File: config.mk
export PLATFORM = asap7
export DESIGN_NAME = stim_sequencer
export DESIGN_NICKNAME = d
export VERILOG_FILES = /design/src/rtl/stim_sequencer.sv
export SDC_FILE = /design/constraint.sdc
export NUM_CORES = 1
export LEC_CHECK = 0
export BUFFER_PORTS_ARGS = -buffer_cell BUFx3_ASAP7_75t_R
export CAP_MARGIN = 5
export CORE_ASPECT_RATIO = 0.9
export CORE_MARGIN = 1
export CORE_UTILIZATION = 60
export CORNER = WC
export CTS_BUF_LIST = BUFx2_ASAP7_75t_R
export CTS_CLUSTER_DIAMETER = 50
export DETAILED_ROUTE_END_ITERATION = 16
export GPL_ROUTABILITY_DRIVEN = 1
export HOLD_SLACK_MARGIN = 15.0
export PLACE_DENSITY = 0.79
export SETUP_SLACK_MARGIN = 5.0
export SYNTH_ARGS = -nofsm -noshare
export SYNTH_HDL_FRONTEND = slang
export SYNTH_SLANG_ARGS = --single-unit
File: constraint.sdc
# times in ps, capacitances in fF
create_clock -name i_clk -period 614 [get_ports i_clk]
set_input_delay 30.7 -clock i_clk [delete_from_list [all_inputs] [get_ports i_clk]]
set_output_delay 30.7 -clock i_clk [all_outputs]
set_load 0.5 [all_outputs]
File: src/rtl/stim_sequencer.sv
// Stimulus sequencer: writable pattern memory replayed as gap/hold windows
// over one test pass or several training epochs, with pause and abort control.
module stim_sequencer #(
  parameter int P_VEC_W  = 25,
  parameter int P_LBL_W  = 10,
  parameter int P_DEPTH  = 30,
  parameter int P_HOLD   = 1,
  parameter int P_GAP    = 200,
  parameter int P_EPOCHS = 400,
  localparam int AW = (P_DEPTH > 1) ? $clog2(P_DEPTH) : 1,
  localparam int EW = $clog2(P_EPOCHS + 1)
) (
  input  logic                       i_clk,
  input  logic                       i_rst_n,
  input  logic                       i_wr_en,
  input  logic [AW-1:0]              i_wr_addr,
  input  logic [P_VEC_W+P_LBL_W-1:0] i_wr_data,
  input  logic                       i_start,
  input  logic                       i_mode,
  input  logic                       i_pause,
  input  logic                       i_abort,
  output logic [P_VEC_W-1:0]         o_vector,
  output logic [P_LBL_W-1:0]         o_label,
  output logic                       o_valid,
  output logic [AW-1:0]              o_index,
  output logic [EW-1:0]              o_epoch,
  output logic                       o_epoch_end,
  output logic                       o_busy,
  output logic                       o_done
);

  localparam int DW = P_VEC_W + P_LBL_W;
  localparam int GW = (P_GAP > 1) ? $clog2(P_GAP) : 1;
  localparam int HW = (P_HOLD > 1) ? $clog2(P_HOLD) : 1;
  localparam logic [AW:0]   DEPTH_W  = (AW+1)'(P_DEPTH);
  localparam logic [AW-1:0] LAST_IDX = AW'(P_DEPTH - 1);
  localparam logic [GW-1:0] GAP_LAST = GW'(P_GAP - 1);
  localparam logic [HW-1:0] HLD_LAST = HW'(P_HOLD - 1);

  typedef enum logic [1:0] {IDLE, GAP, HOLD} state_t;

  state_t          state_reg;
  logic [GW-1:0]   gap_cnt_reg;
  logic [HW-1:0]   hold_cnt_reg;
  logic            mode_reg;
  logic [DW-1:0]   mem [P_DEPTH];
  logic [DW-1:0]   rd_word;
  logic [EW-1:0]   target;

  assign rd_word = mem[o_index];
  assign target  = mode_reg ? EW'(1) : EW'(P_EPOCHS);

  // Contents are deliberately not reset so a stored pattern set survives reset.
  always_ff @(posedge i_clk) begin
    if (i_wr_en && ({1'b0, i_wr_addr} < DEPTH_W))
      mem[i_wr_addr] <= i_wr_data;
  end

  always_ff @(posedge i_clk or negedge i_rst_n) begin
    if (!i_rst_n) begin
      state_reg    <= IDLE;
      gap_cnt_reg  <= '0;
      hold_cnt_reg <= '0;
      mode_reg     <= 1'b0;
      o_vector     <= '0;
      o_label      <= '0;
      o_valid      <= 1'b0;
      o_index      <= '0;
      o_epoch      <= '0;
      o_epoch_end  <= 1'b0;
      o_busy       <= 1'b0;
      o_done       <= 1'b0;
    end else begin
      o_epoch_end <= 1'b0;
      if (i_abort) begin
        state_reg <= IDLE;
        o_vector  <= '0;
        o_label   <= '0;
        o_valid   <= 1'b0;
        o_busy    <= 1'b0;
      end else begin
        case (state_reg)
          IDLE: begin
            if (i_start) begin
              state_reg   <= GAP;
              o_busy      <= 1'b1;
              o_epoch     <= '0;
              o_index     <= '0;
              o_done      <= 1'b0;
              gap_cnt_reg <= '0;
              mode_reg    <= i_mode;
            end
          end
          GAP: begin
            if (!i_pause) begin
              // The memory word is captured straight into the output register,
              // so a same-edge write is seen only by later windows.
              if (gap_cnt_reg == GAP_LAST) begin
                state_reg    <= HOLD;
                hold_cnt_reg <= '0;
                o_valid      <= 1'b1;
                o_vector     <= rd_word[DW-1 -: P_VEC_W];
                o_label      <= mode_reg ? '0 : rd_word[P_LBL_W-1:0];
              end else begin
                gap_cnt_reg <= gap_cnt_reg + 1'b1;
              end
            end
          end
          HOLD: begin
            if (hold_cnt_reg == HLD_LAST) begin
              o_valid     <= 1'b0;
              o_vector    <= '0;
              o_label     <= '0;
              gap_cnt_reg <= '0;
              if (o_index != LAST_IDX) begin
                o_index   <= o_index + 1'b1;
                state_reg <= GAP;
              end else begin
                o_epoch_end <= 1'b1;
                o_epoch     <= o_epoch + 1'b1;
                if (o_epoch + EW'(1) == target) begin
                  state_reg <= IDLE;
                  o_busy    <= 1'b0;
                  o_done    <= 1'b1;
                end else begin
                  o_index   <= '0;
                  state_reg <= GAP;
                end
              end
            end else begin
              hold_cnt_reg <= hold_cnt_reg + 1'b1;
            end
          end
          default: state_reg <= IDLE;
        endcase
      end
    end
  end

endmodule

### Word level (Yosys, flattened, before mapping)

Memories as Yosys holds them, arrays and structs flattened.
Index checks and enable logic that the tools add are counted.

* $add $sub $neg: 4
* $lt $le $gt $ge: 1
* eq/ne operators: 19
* muxes and demuxes: 60
* bitwise gates (word level): 1
* reductions and logical operators: 16

Operators with widths (number)
* 25-bit 2-to-1 mux: 4
* 10-bit 2-to-1 mux: 5
* 25-bit one-hot mux with 2 select lines: 1
* 9-bit 2-to-1 mux: 4
* 8-bit 2-to-1 mux: 4
* 1-bit 2-to-1 mux: 24
* 8-bit one-hot mux with 3 select lines: 1
* 3-bit != test (second input constant): 7
* 5-bit 2-to-1 mux: 4
* 10-bit one-hot mux with 2 select lines: 1
* 9-bit one-hot mux with 2 select lines: 1
* 5-bit AND reduction: 3
* 2-bit != test (second input constant): 7
* 4-bit AND reduction: 3
* 6-bit AND reduction: 2
* 2-bit 2-to-1 mux: 5
* 5-bit one-hot mux with 2 select lines: 1
* 9-bit by 1-bit adder with 9-bit output (second input constant): 1
* 9-bit == test: 1
* 3-bit nonzero test: 3
* 8-bit by 1-bit adder with 8-bit output (second input constant): 1
* 8-bit == test (second input constant): 1
* 1-bit one-hot mux with 2 select lines: 4
* 2-bit one-hot mux with 3 select lines: 1
* other kinds (11): 12

* register bits: 65
* memory bits (writable): 1050
* input port bits: 47
* output and inout bits: 53
* word-level logic and storage cells: 114
* memories kept: 1

Memory list
* mem: depth 30, bits a word 35, read ports 1, clocked after Yosys merged registers in 0, wr ports 1, RTL line 46 `logic [DW-1:0] mem [P_DEPTH];`

### Longest topological paths before layout

Gate-level depths: netlist of the first run.

* depth after elaboration: 7
* gate-level depth with buffers: 10
* mapped depth without buffers: 7

### Worst setup path after synthesis of the first run

Ideal clock, no wire load.

* path kind: reg2reg
* start point: reg gap_cnt_reg[0]
* end point: reg gap_cnt_reg[4]
* setup time: 12.3 ps
* arrival: 520.5 ps
* data required time: 601.7 ps
* slack: 81.2 ps
* stages on the path, launching flop included: 9
* path buffers: 2
* period minus slack after synthesis: 532.8 ps
* cell sequence: DFFASRHQNx1 > BUFx6f > OR3x1 > OR5x2 > OA211x2 > OR3x1 > BUFx6f > OA211x2 > AO21x2

* word-level cells in the longest chain between the ends: 4
* elaborated cells on any way between the ends: 7
* those cells by class: add/sub (1); eq/ne (2); mux (3); reduce/logical (1)

RTL lines
* start, declared: RTL line 43 `logic [GW-1:0] gap_cnt_reg;`
* start signal, assigned: RTL line 105 `gap_cnt_reg <= gap_cnt_reg + 1'b1;`
* 8-bit by 1-bit adder with 8-bit output: RTL line 105
* 8-bit 2-to-1 mux: RTL line 98 `if (gap_cnt_reg == GAP_LAST) begin`
* 8-bit 2-to-1 mux: RTL line 95 `if (!i_pause) begin`
* 8-bit one-hot mux with 3 select lines: RTL line 82 `case (state_reg)`

Parallel ways exist; a longest one is shown, timed or not. The select of a mux whose other input is x is not followed.
A chain may end at the register's enable or synchronous reset.

### Worst setup path in the final report of the first run

* start point: reg o_index[1]
* end point: reg o_vector[14]

* word-level cells in the longest chain between the ends: 5

RTL lines
* start, declared: RTL line 25 `output logic [AW-1:0] o_index,`
* start signal, assigned: RTL line 116 `o_index <= o_index + 1'b1;`
* memory read 30 x 35 bit
* 25-bit 2-to-1 mux: RTL line 98
* 25-bit 2-to-1 mux: RTL line 95
* 25-bit one-hot mux with 2 select lines: RTL line 82
* 25-bit 2-to-1 mux: RTL line 75 `if (i_abort) begin`
* end signal, assigned: RTL line 102 `o_vector <= rd_word[DW-1 -: P_VEC_W];`
* end, declared: RTL line 22 `output logic [P_VEC_W-1:0] o_vector,`

Every way passes these cells. The select of a mux whose other input is x is not followed.

==> results.toml, run 1 <==
[worst_setup_path]
crit_type = "flip-flop to flip-flop"
critPathMaxStageDelay_ps = 122
reg2reg_from = "o_index[1]"
cp_cell_sequence = "BUFx6f -> BUFx6f -> BUFx3 -> NAND2x1 -> OA211x2 -> OR3x1 -> AO32x1 -> OR3x1 -> AO32x1"
cp_slowest_cell = "DFFASRHQNx1"
setup.worst_path.end_class = "flip-flop"
critPathArrivalTime_ps = 820
crit_family = "buffers and inverters"
start_kind = "flip-flop"
cp_max_fo = 26
required_ps = 829
ff2ff_path_depth = 9
r2r-end = "o_vector[14]"
r2r_setup_slack_ps = 10
path_buf_inv = 3

[finish]
layout_common_cells = "AO21x1 (1087), DFFHQNx1 (1050), NOR2x1 (1028)"
area.growth.synth_to_final_pct = 7.02
largest-register = "mem"
n_antenna_cell = 0
largest_reg_flops = 1050
final_core_util_pct = 65.0
reg_top3 = "mem x1050, o_vector x25, o_label x10"
drive_gt1_share_pct = 25.9
nNetsFinal = 6480
final_common_cell = "AO21x1"

[sta]
tns_ps = 0
holdWs_ps = 51.1
rsz0062_at_grt = "false"
hold_viol_final = 0
setup_slack_ps = 9.51
fmax_mhz = 1650
period_share_pct = 98.5
worstMarginPinSlew_ps = 332
slew_viol_final = 14
min_period_ps = 604
slew_headroom_pct = -3.90
skew_ps = 24.6
finalSetupViolations = 0

[clocking]
h-tree-depth = 4
cts_root_buf = "BUFx2"
clock_sinks = 1114
clk_pin_slew_ps = 46
cts_tree = "done"
cts_buffer_depth = 3
insertion_delay_ps = 240
cts_inserted_buffers = 188

[floorplanning]
start_util_pct = 60.7
die_y_microns = 35.6
boundaryPins = 100
placementRows = 123
die-area_sq_um = 1400
coreArea_sq_um = 1240
die_x_microns = 39.3

[yosys]
ys_ff_latch = 1114
synth_flop_cell = "DFFHQNx1"
synthCells = 6046
ys_seq_area_share_pct = 44.0
yosys-top-cells-area = "DFFHQNx1 (41%), AO21x1 (13%), NOR2x1 (12%)"
synth_area_sq_um = 750
synth_area_per_cell_sq_um = 0.124
yosysTopAreaCellShare_pct = 40.8
ys_types = 33
synthArstFlopShare_pct = 5.75
yosys_warnings = 1
yosysTopAreaCell = "DFFHQNx1"

[run_status]
violations = "max-slew violations"
outcome = "complete, but fails checks"

[route]
antenna_left = 0
m2_length_mm = 6.21
vias_per_cell = 8.14
num_vias = 56000
drcViolationCount = 0
drt_iter0_markers = 1448
routed_wl_mm = 18.7
detail_route.wl_per_cell_microns = 2.72
m3_length_mm = 8.92
detailroute.wirelength.m4_mm = 2.88
drtPass1Iterations = 7

[job]
max_cap_viol_count = 0

[grt]
grt_first_pass_wirelength_mm = 27.2
grt_max_degree = 79
track_usage_pct = 15.5
grt_pass1_vias = 47700
globalRouteOverflowTotal = 0

[placed_design]
dp_hpwl_mm = 10.5
place.gp.congestion = 0.570
place_ws_ps = 43.7
port_buffers = 99

[min_path]
min_path_cells = 8
min_path_type = "input pin to flip-flop"
min_to = "mem[26][5]"
hold_path.startpoint = "i_wr_data[5]"

[pwr]
p_leak_nw = 8980
p_per_area_nw_per_um2 = 5940
vdd_drop_max_mv = 2.45
total_power_mw = 4.77
cells by family after synthesis:
| family | synth area share (%) |
|---|---|
| AO/OA/AOI/OAI | 23.3 |
| XOR/XNOR | 0.0427 |
| buffers and inverters | 9.13 |
| flip-flops | 44.0 |
| other | 0.00583 |
| AND/OR/NAND/NOR | 23.5 |
worst max-delay path by stage:
stage                               from        endpoint  slack [ps]  depth (start not counted)
after global routing          o_index[4]      o_index[4]           5                          4
final                         o_index[1]    o_vector[14]          10                          9
after CTS                     o_index[3]      o_index[3]           7                          4
after floorplan           gap_cnt_reg[0]  gap_cnt_reg[4]          81                          8
after global placement        o_index[1]    o_vector[24]          45                          8
after detailed placement      o_index[1]    o_vector[24]          44                          8
per-stage QoR:
step	cell area (sq um)	instances
floorplan	753	6109
global placement	745	6082
detailed placement	745	6082
CTS	801	6842
global route	803	6873
finish	803	6873
area by class of cell:
class | count | area, sq um
tie cells | 64 | 2.80
flip-flops and latches | 1114 | 330
inverters | 543 | 24.1
multi-input cells | 3781 | 351
well taps | 308 | 8.98
repair buffers | 740 | 62.4
clock inverters | 47 | 2.77
clock buffers | 275 | 20.0
fillers | 6221 | 432
repair inverters | 1 | 0.117
tightest hold or removal path: cells and delay by family:
kind | cells | cell delay, ps
buffers and inverters | 7 | 229
AO/OA/AOI/OAI | 1 | 47
power breakdown:
part           switching (mW)  internal (mW)  leakage, nW
clock network           0.615          0.360          293
registers               0.305           2.29         3480
logic                   0.452          0.740         5210
metal layers:
| metal | vias up | share of wire (%) | GRT usage [%] |
|---|---|---|---|
| M7 | - | 0 | 0 |
| M6 | 0 | 0.091 | 0 |
| M5 | 10 | 3.6 | 4.07 |
| M4 | 635 | 15 | 3.53 |
| M3 | 4658 | 48 | 31.2 |
| M2 | 30000 | 33 | 37.0 |
| M1 | 20700 | - | - |
Yosys cell counts, types with 2 or more instances:
| cell | n |
|---|---|
| OA21x2 | 53 |
| AND4x1 | 15 |
| BUFx6f | 4 |
| BUFx2 | 589 |
| AND3x1 | 70 |
| OAI21x1 | 64 |
| NOR3x1 | 3 |
| NOR2x1 | 1028 |
| AO22x1 | 2 |
| DFFHQNx1 | 1050 |
| AO32x1 | 72 |
| AND2x2 | 37 |
| AND5x1 | 8 |
| OR4x1 | 4 |
| XNOR2x2 | 2 |
| AO21x1 | 1087 |
| INVx1 | 543 |
| OR2x2 | 41 |
| BUFx3 | 14 |
| NAND3x1 | 2 |
| DFFASRHQNx1 | 64 |
| OR3x1 | 278 |
| OA211x2 | 494 |
| NAND2x1 | 513 |
repair_timing:
action / 4_1_cts / 5_1_grt
endpoints found under the setup margin: 3 / 6
endpoints found under the hold margin: 1178 / 110
hold buffers: 436 / 21
gates cloned: 0 / 2
setup buffers: 2 / 8
(Power assumes the default switching activity.)
==> run 2, diff against run 1 <==
Settings changed: REMOVE_ABC_BUFFERS set to 1.
==> run 2 against run 1 <==
  * Die area is the same
  * Combinational power is essentially flat
  * The run now ends clean
  * Non-clock buffer count grew 16
==> results.toml, run 2 (same netlist as run 1, synthesis figures left out) <==
[run_status]
outcome = "completed"

[worst_setup_path]
critPathArrivalTime_ps = 824
cp_cell_sequence = "BUFx2 -> BUFx6f -> BUFx5 -> OA211x2 -> OR3x1 -> AO32x1 -> OR3x1 -> AO32x1"
ff2ff_path_depth = 8
r2r_setup_slack_ps = 5
worstSetupStartpoint = "o_index[0]"
required_ps = 828
cp_slowest_cell = "DFFASRHQNx1"
cp_max_fo = 50
reg2reg_from = "o_index[0]"
setup.worst_path.end_class = "flip-flop"
start_kind = "flip-flop"
r2r-end = "o_vector[16]"
crit_family = "compound AO/OA/AOI/OAI gates"
critPathMaxStageDelay_ps = 106
crit_type = "flip-flop to flip-flop"
path_buf_inv = 3

[placed_design]
port_buffers = 99
placed_area_sq_um = 745
dp_hpwl_mm = 9.82
place.gp.congestion = 0.569

[finish]
largest-register = "mem"
layout_common_cells = "AO21x1 (1087), DFFHQNx1 (1050), NOR2x1 (1028)"
n_antenna_cell = 0
reg_top3 = "mem x1050, o_vector x25, o_label x10"
final_common_cell = "AO21x1"
drive_gt1_share_pct = 26.0
nNetsFinal = 6495
largest_reg_flops = 1050
stdcell_area_sq_um = 803
area.growth.synth_to_final_pct = 7.05

[sta]
skew_ps = 28.1
slew_headroom_pct = 5.58
holdWs_ps = 49.1
period_share_pct = 99.3
slew_viol_final = 0
hold_viol_final = 0
worstMarginPinSlew_ps = 302
finalSetupViolations = 0
fmax_mhz = 1640
min_period_ps = 609
tns_ps = 0
rsz0062_at_grt = "true"

[min_path]
min_to = "mem[19][26]"
min_path_type = "input pin to flip-flop"
hold_path.startpoint = "i_wr_data[26]"
min_path_cells = 11

[floorplanning]
coreArea_sq_um = 1240
placementRows = 123
die_x_microns = 39.3
die_y_microns = 35.6
die-area_sq_um = 1400
boundaryPins = 100
start_util_pct = 60.7

[clocking]
clock_sinks = 1114
cts_tree = "done"
insertion_delay_ps = 239
cts_root_buf = "BUFx2"
clk_pin_slew_ps = 44
h-tree-depth = 4
cts_inserted_buffers = 188
cts_buffer_depth = 3

[route]
antenna_left = 0
vias_per_cell = 7.96
drtPass1Iterations = 6
num_vias = 54800
drt_iter0_markers = 1489
routed_wl_mm = 17.6
detail_route.wl_per_cell_microns = 2.55
drcViolationCount = 0
m3_length_mm = 7.93
detailroute.wirelength.m4_mm = 2.97
m2_length_mm = 6.30

[grt]
track_usage_pct = 14.8
grt_max_degree = 71
globalRouteOverflowTotal = 0
grt_first_pass_wirelength_mm = 26.2
grt_pass1_vias = 47500

[pwr]
total_power_mw = 4.75
p_per_area_nw_per_um2 = 5920
p_leak_nw = 8970
vdd_drop_max_mv = 2.52

[job]
max_cap_viol_count = 0
==> run 2: changes by cell type in the layout (fill, tap and decap cells not counted), moves of 2 or more <==
cell,before,now
INVx2,45,28
BUFx5,34,30
BUFx3,128,140
INVx11,0,2
BUFx6f,60,45
BUFx2,787,820
==> run 2: worst register-to-register path, delay by kind of cell (launching register included) <==
| kind | cells | stage delay, ps |
|---|---|---|
| compound gates | 3 | 239 |
| buf+inv | 3 | 153 |
| flops | 1 | 106 |
| simple gates | 2 | 93 |
==> run 2: worst max-delay path by stage <==
stage | to | slack, ps | depth (start not counted)
floorplan | o_vector[0] | -5356 | 6
global placement | gap_cnt_reg[4] | 65 | 6
detailed placement | gap_cnt_reg[4] | 55 | 6
CTS | o_index[4] | 0.2 | 4
global route | o_index[4] | -23 | 4
finish | o_vector[16] | 5 | 8
==> run 2: routing by layer <==
layer | part of all wire, % | GRT usage, %
M6 | 0.11 | 0
M5 | 2.0 | 2.53
M3 | 45 | 27.9
M2 | 36 | 38.5
M7 | 0 | 0
M4 | 17 | 3.51
==> run 2: where the power goes <==
| part | switching (mW) | internal, mW |
|---|---|---|
| Combinational | 0.441 | 0.741 |
| Sequential | 0.305 | 2.29 |
| Clock | 0.601 | 0.369 |
==> run 2: what timing repair did <==
| action | in CTS | in global routing |
|---|---|---|
| hold buffers | 450 | 22 |
| endpoints found under the setup margin | 3 | 5 |
| endpoints found under the hold margin | 1178 | 134 |
| setup buffers | 2 | 6 |
| gates resized for setup | 17 | 16 |
| gates cloned | 0 | 2 |
==> run 2: layout make-up <==
| cell class | instances | area (sq um) |
|---|---|---|
| inverter | 543 | 24.2 |
| fill | 6388 | 432 |
| tap | 308 | 8.98 |
| tie | 64 | 2.80 |
| timing repair buffer | 756 | 62.8 |
| clock inverter | 30 | 1.79 |
| multi-input combinational | 3781 | 351 |
| sequential | 1114 | 330 |
| clock buffer | 287 | 20.9 |
==> run 2: metrics by stage <==
step	std cells	worst slack (ps)	utilization, %
2_1_floorplan	5502	-5356	-
3_3_place_gp	6085	65.2	60.3
3_5_place_dp	6085	55.3	60.3
4_1_cts	6854	0.230	64.8
5_1_grt	6883	-23.2	65.0
6_report	6883	4.56	65.0
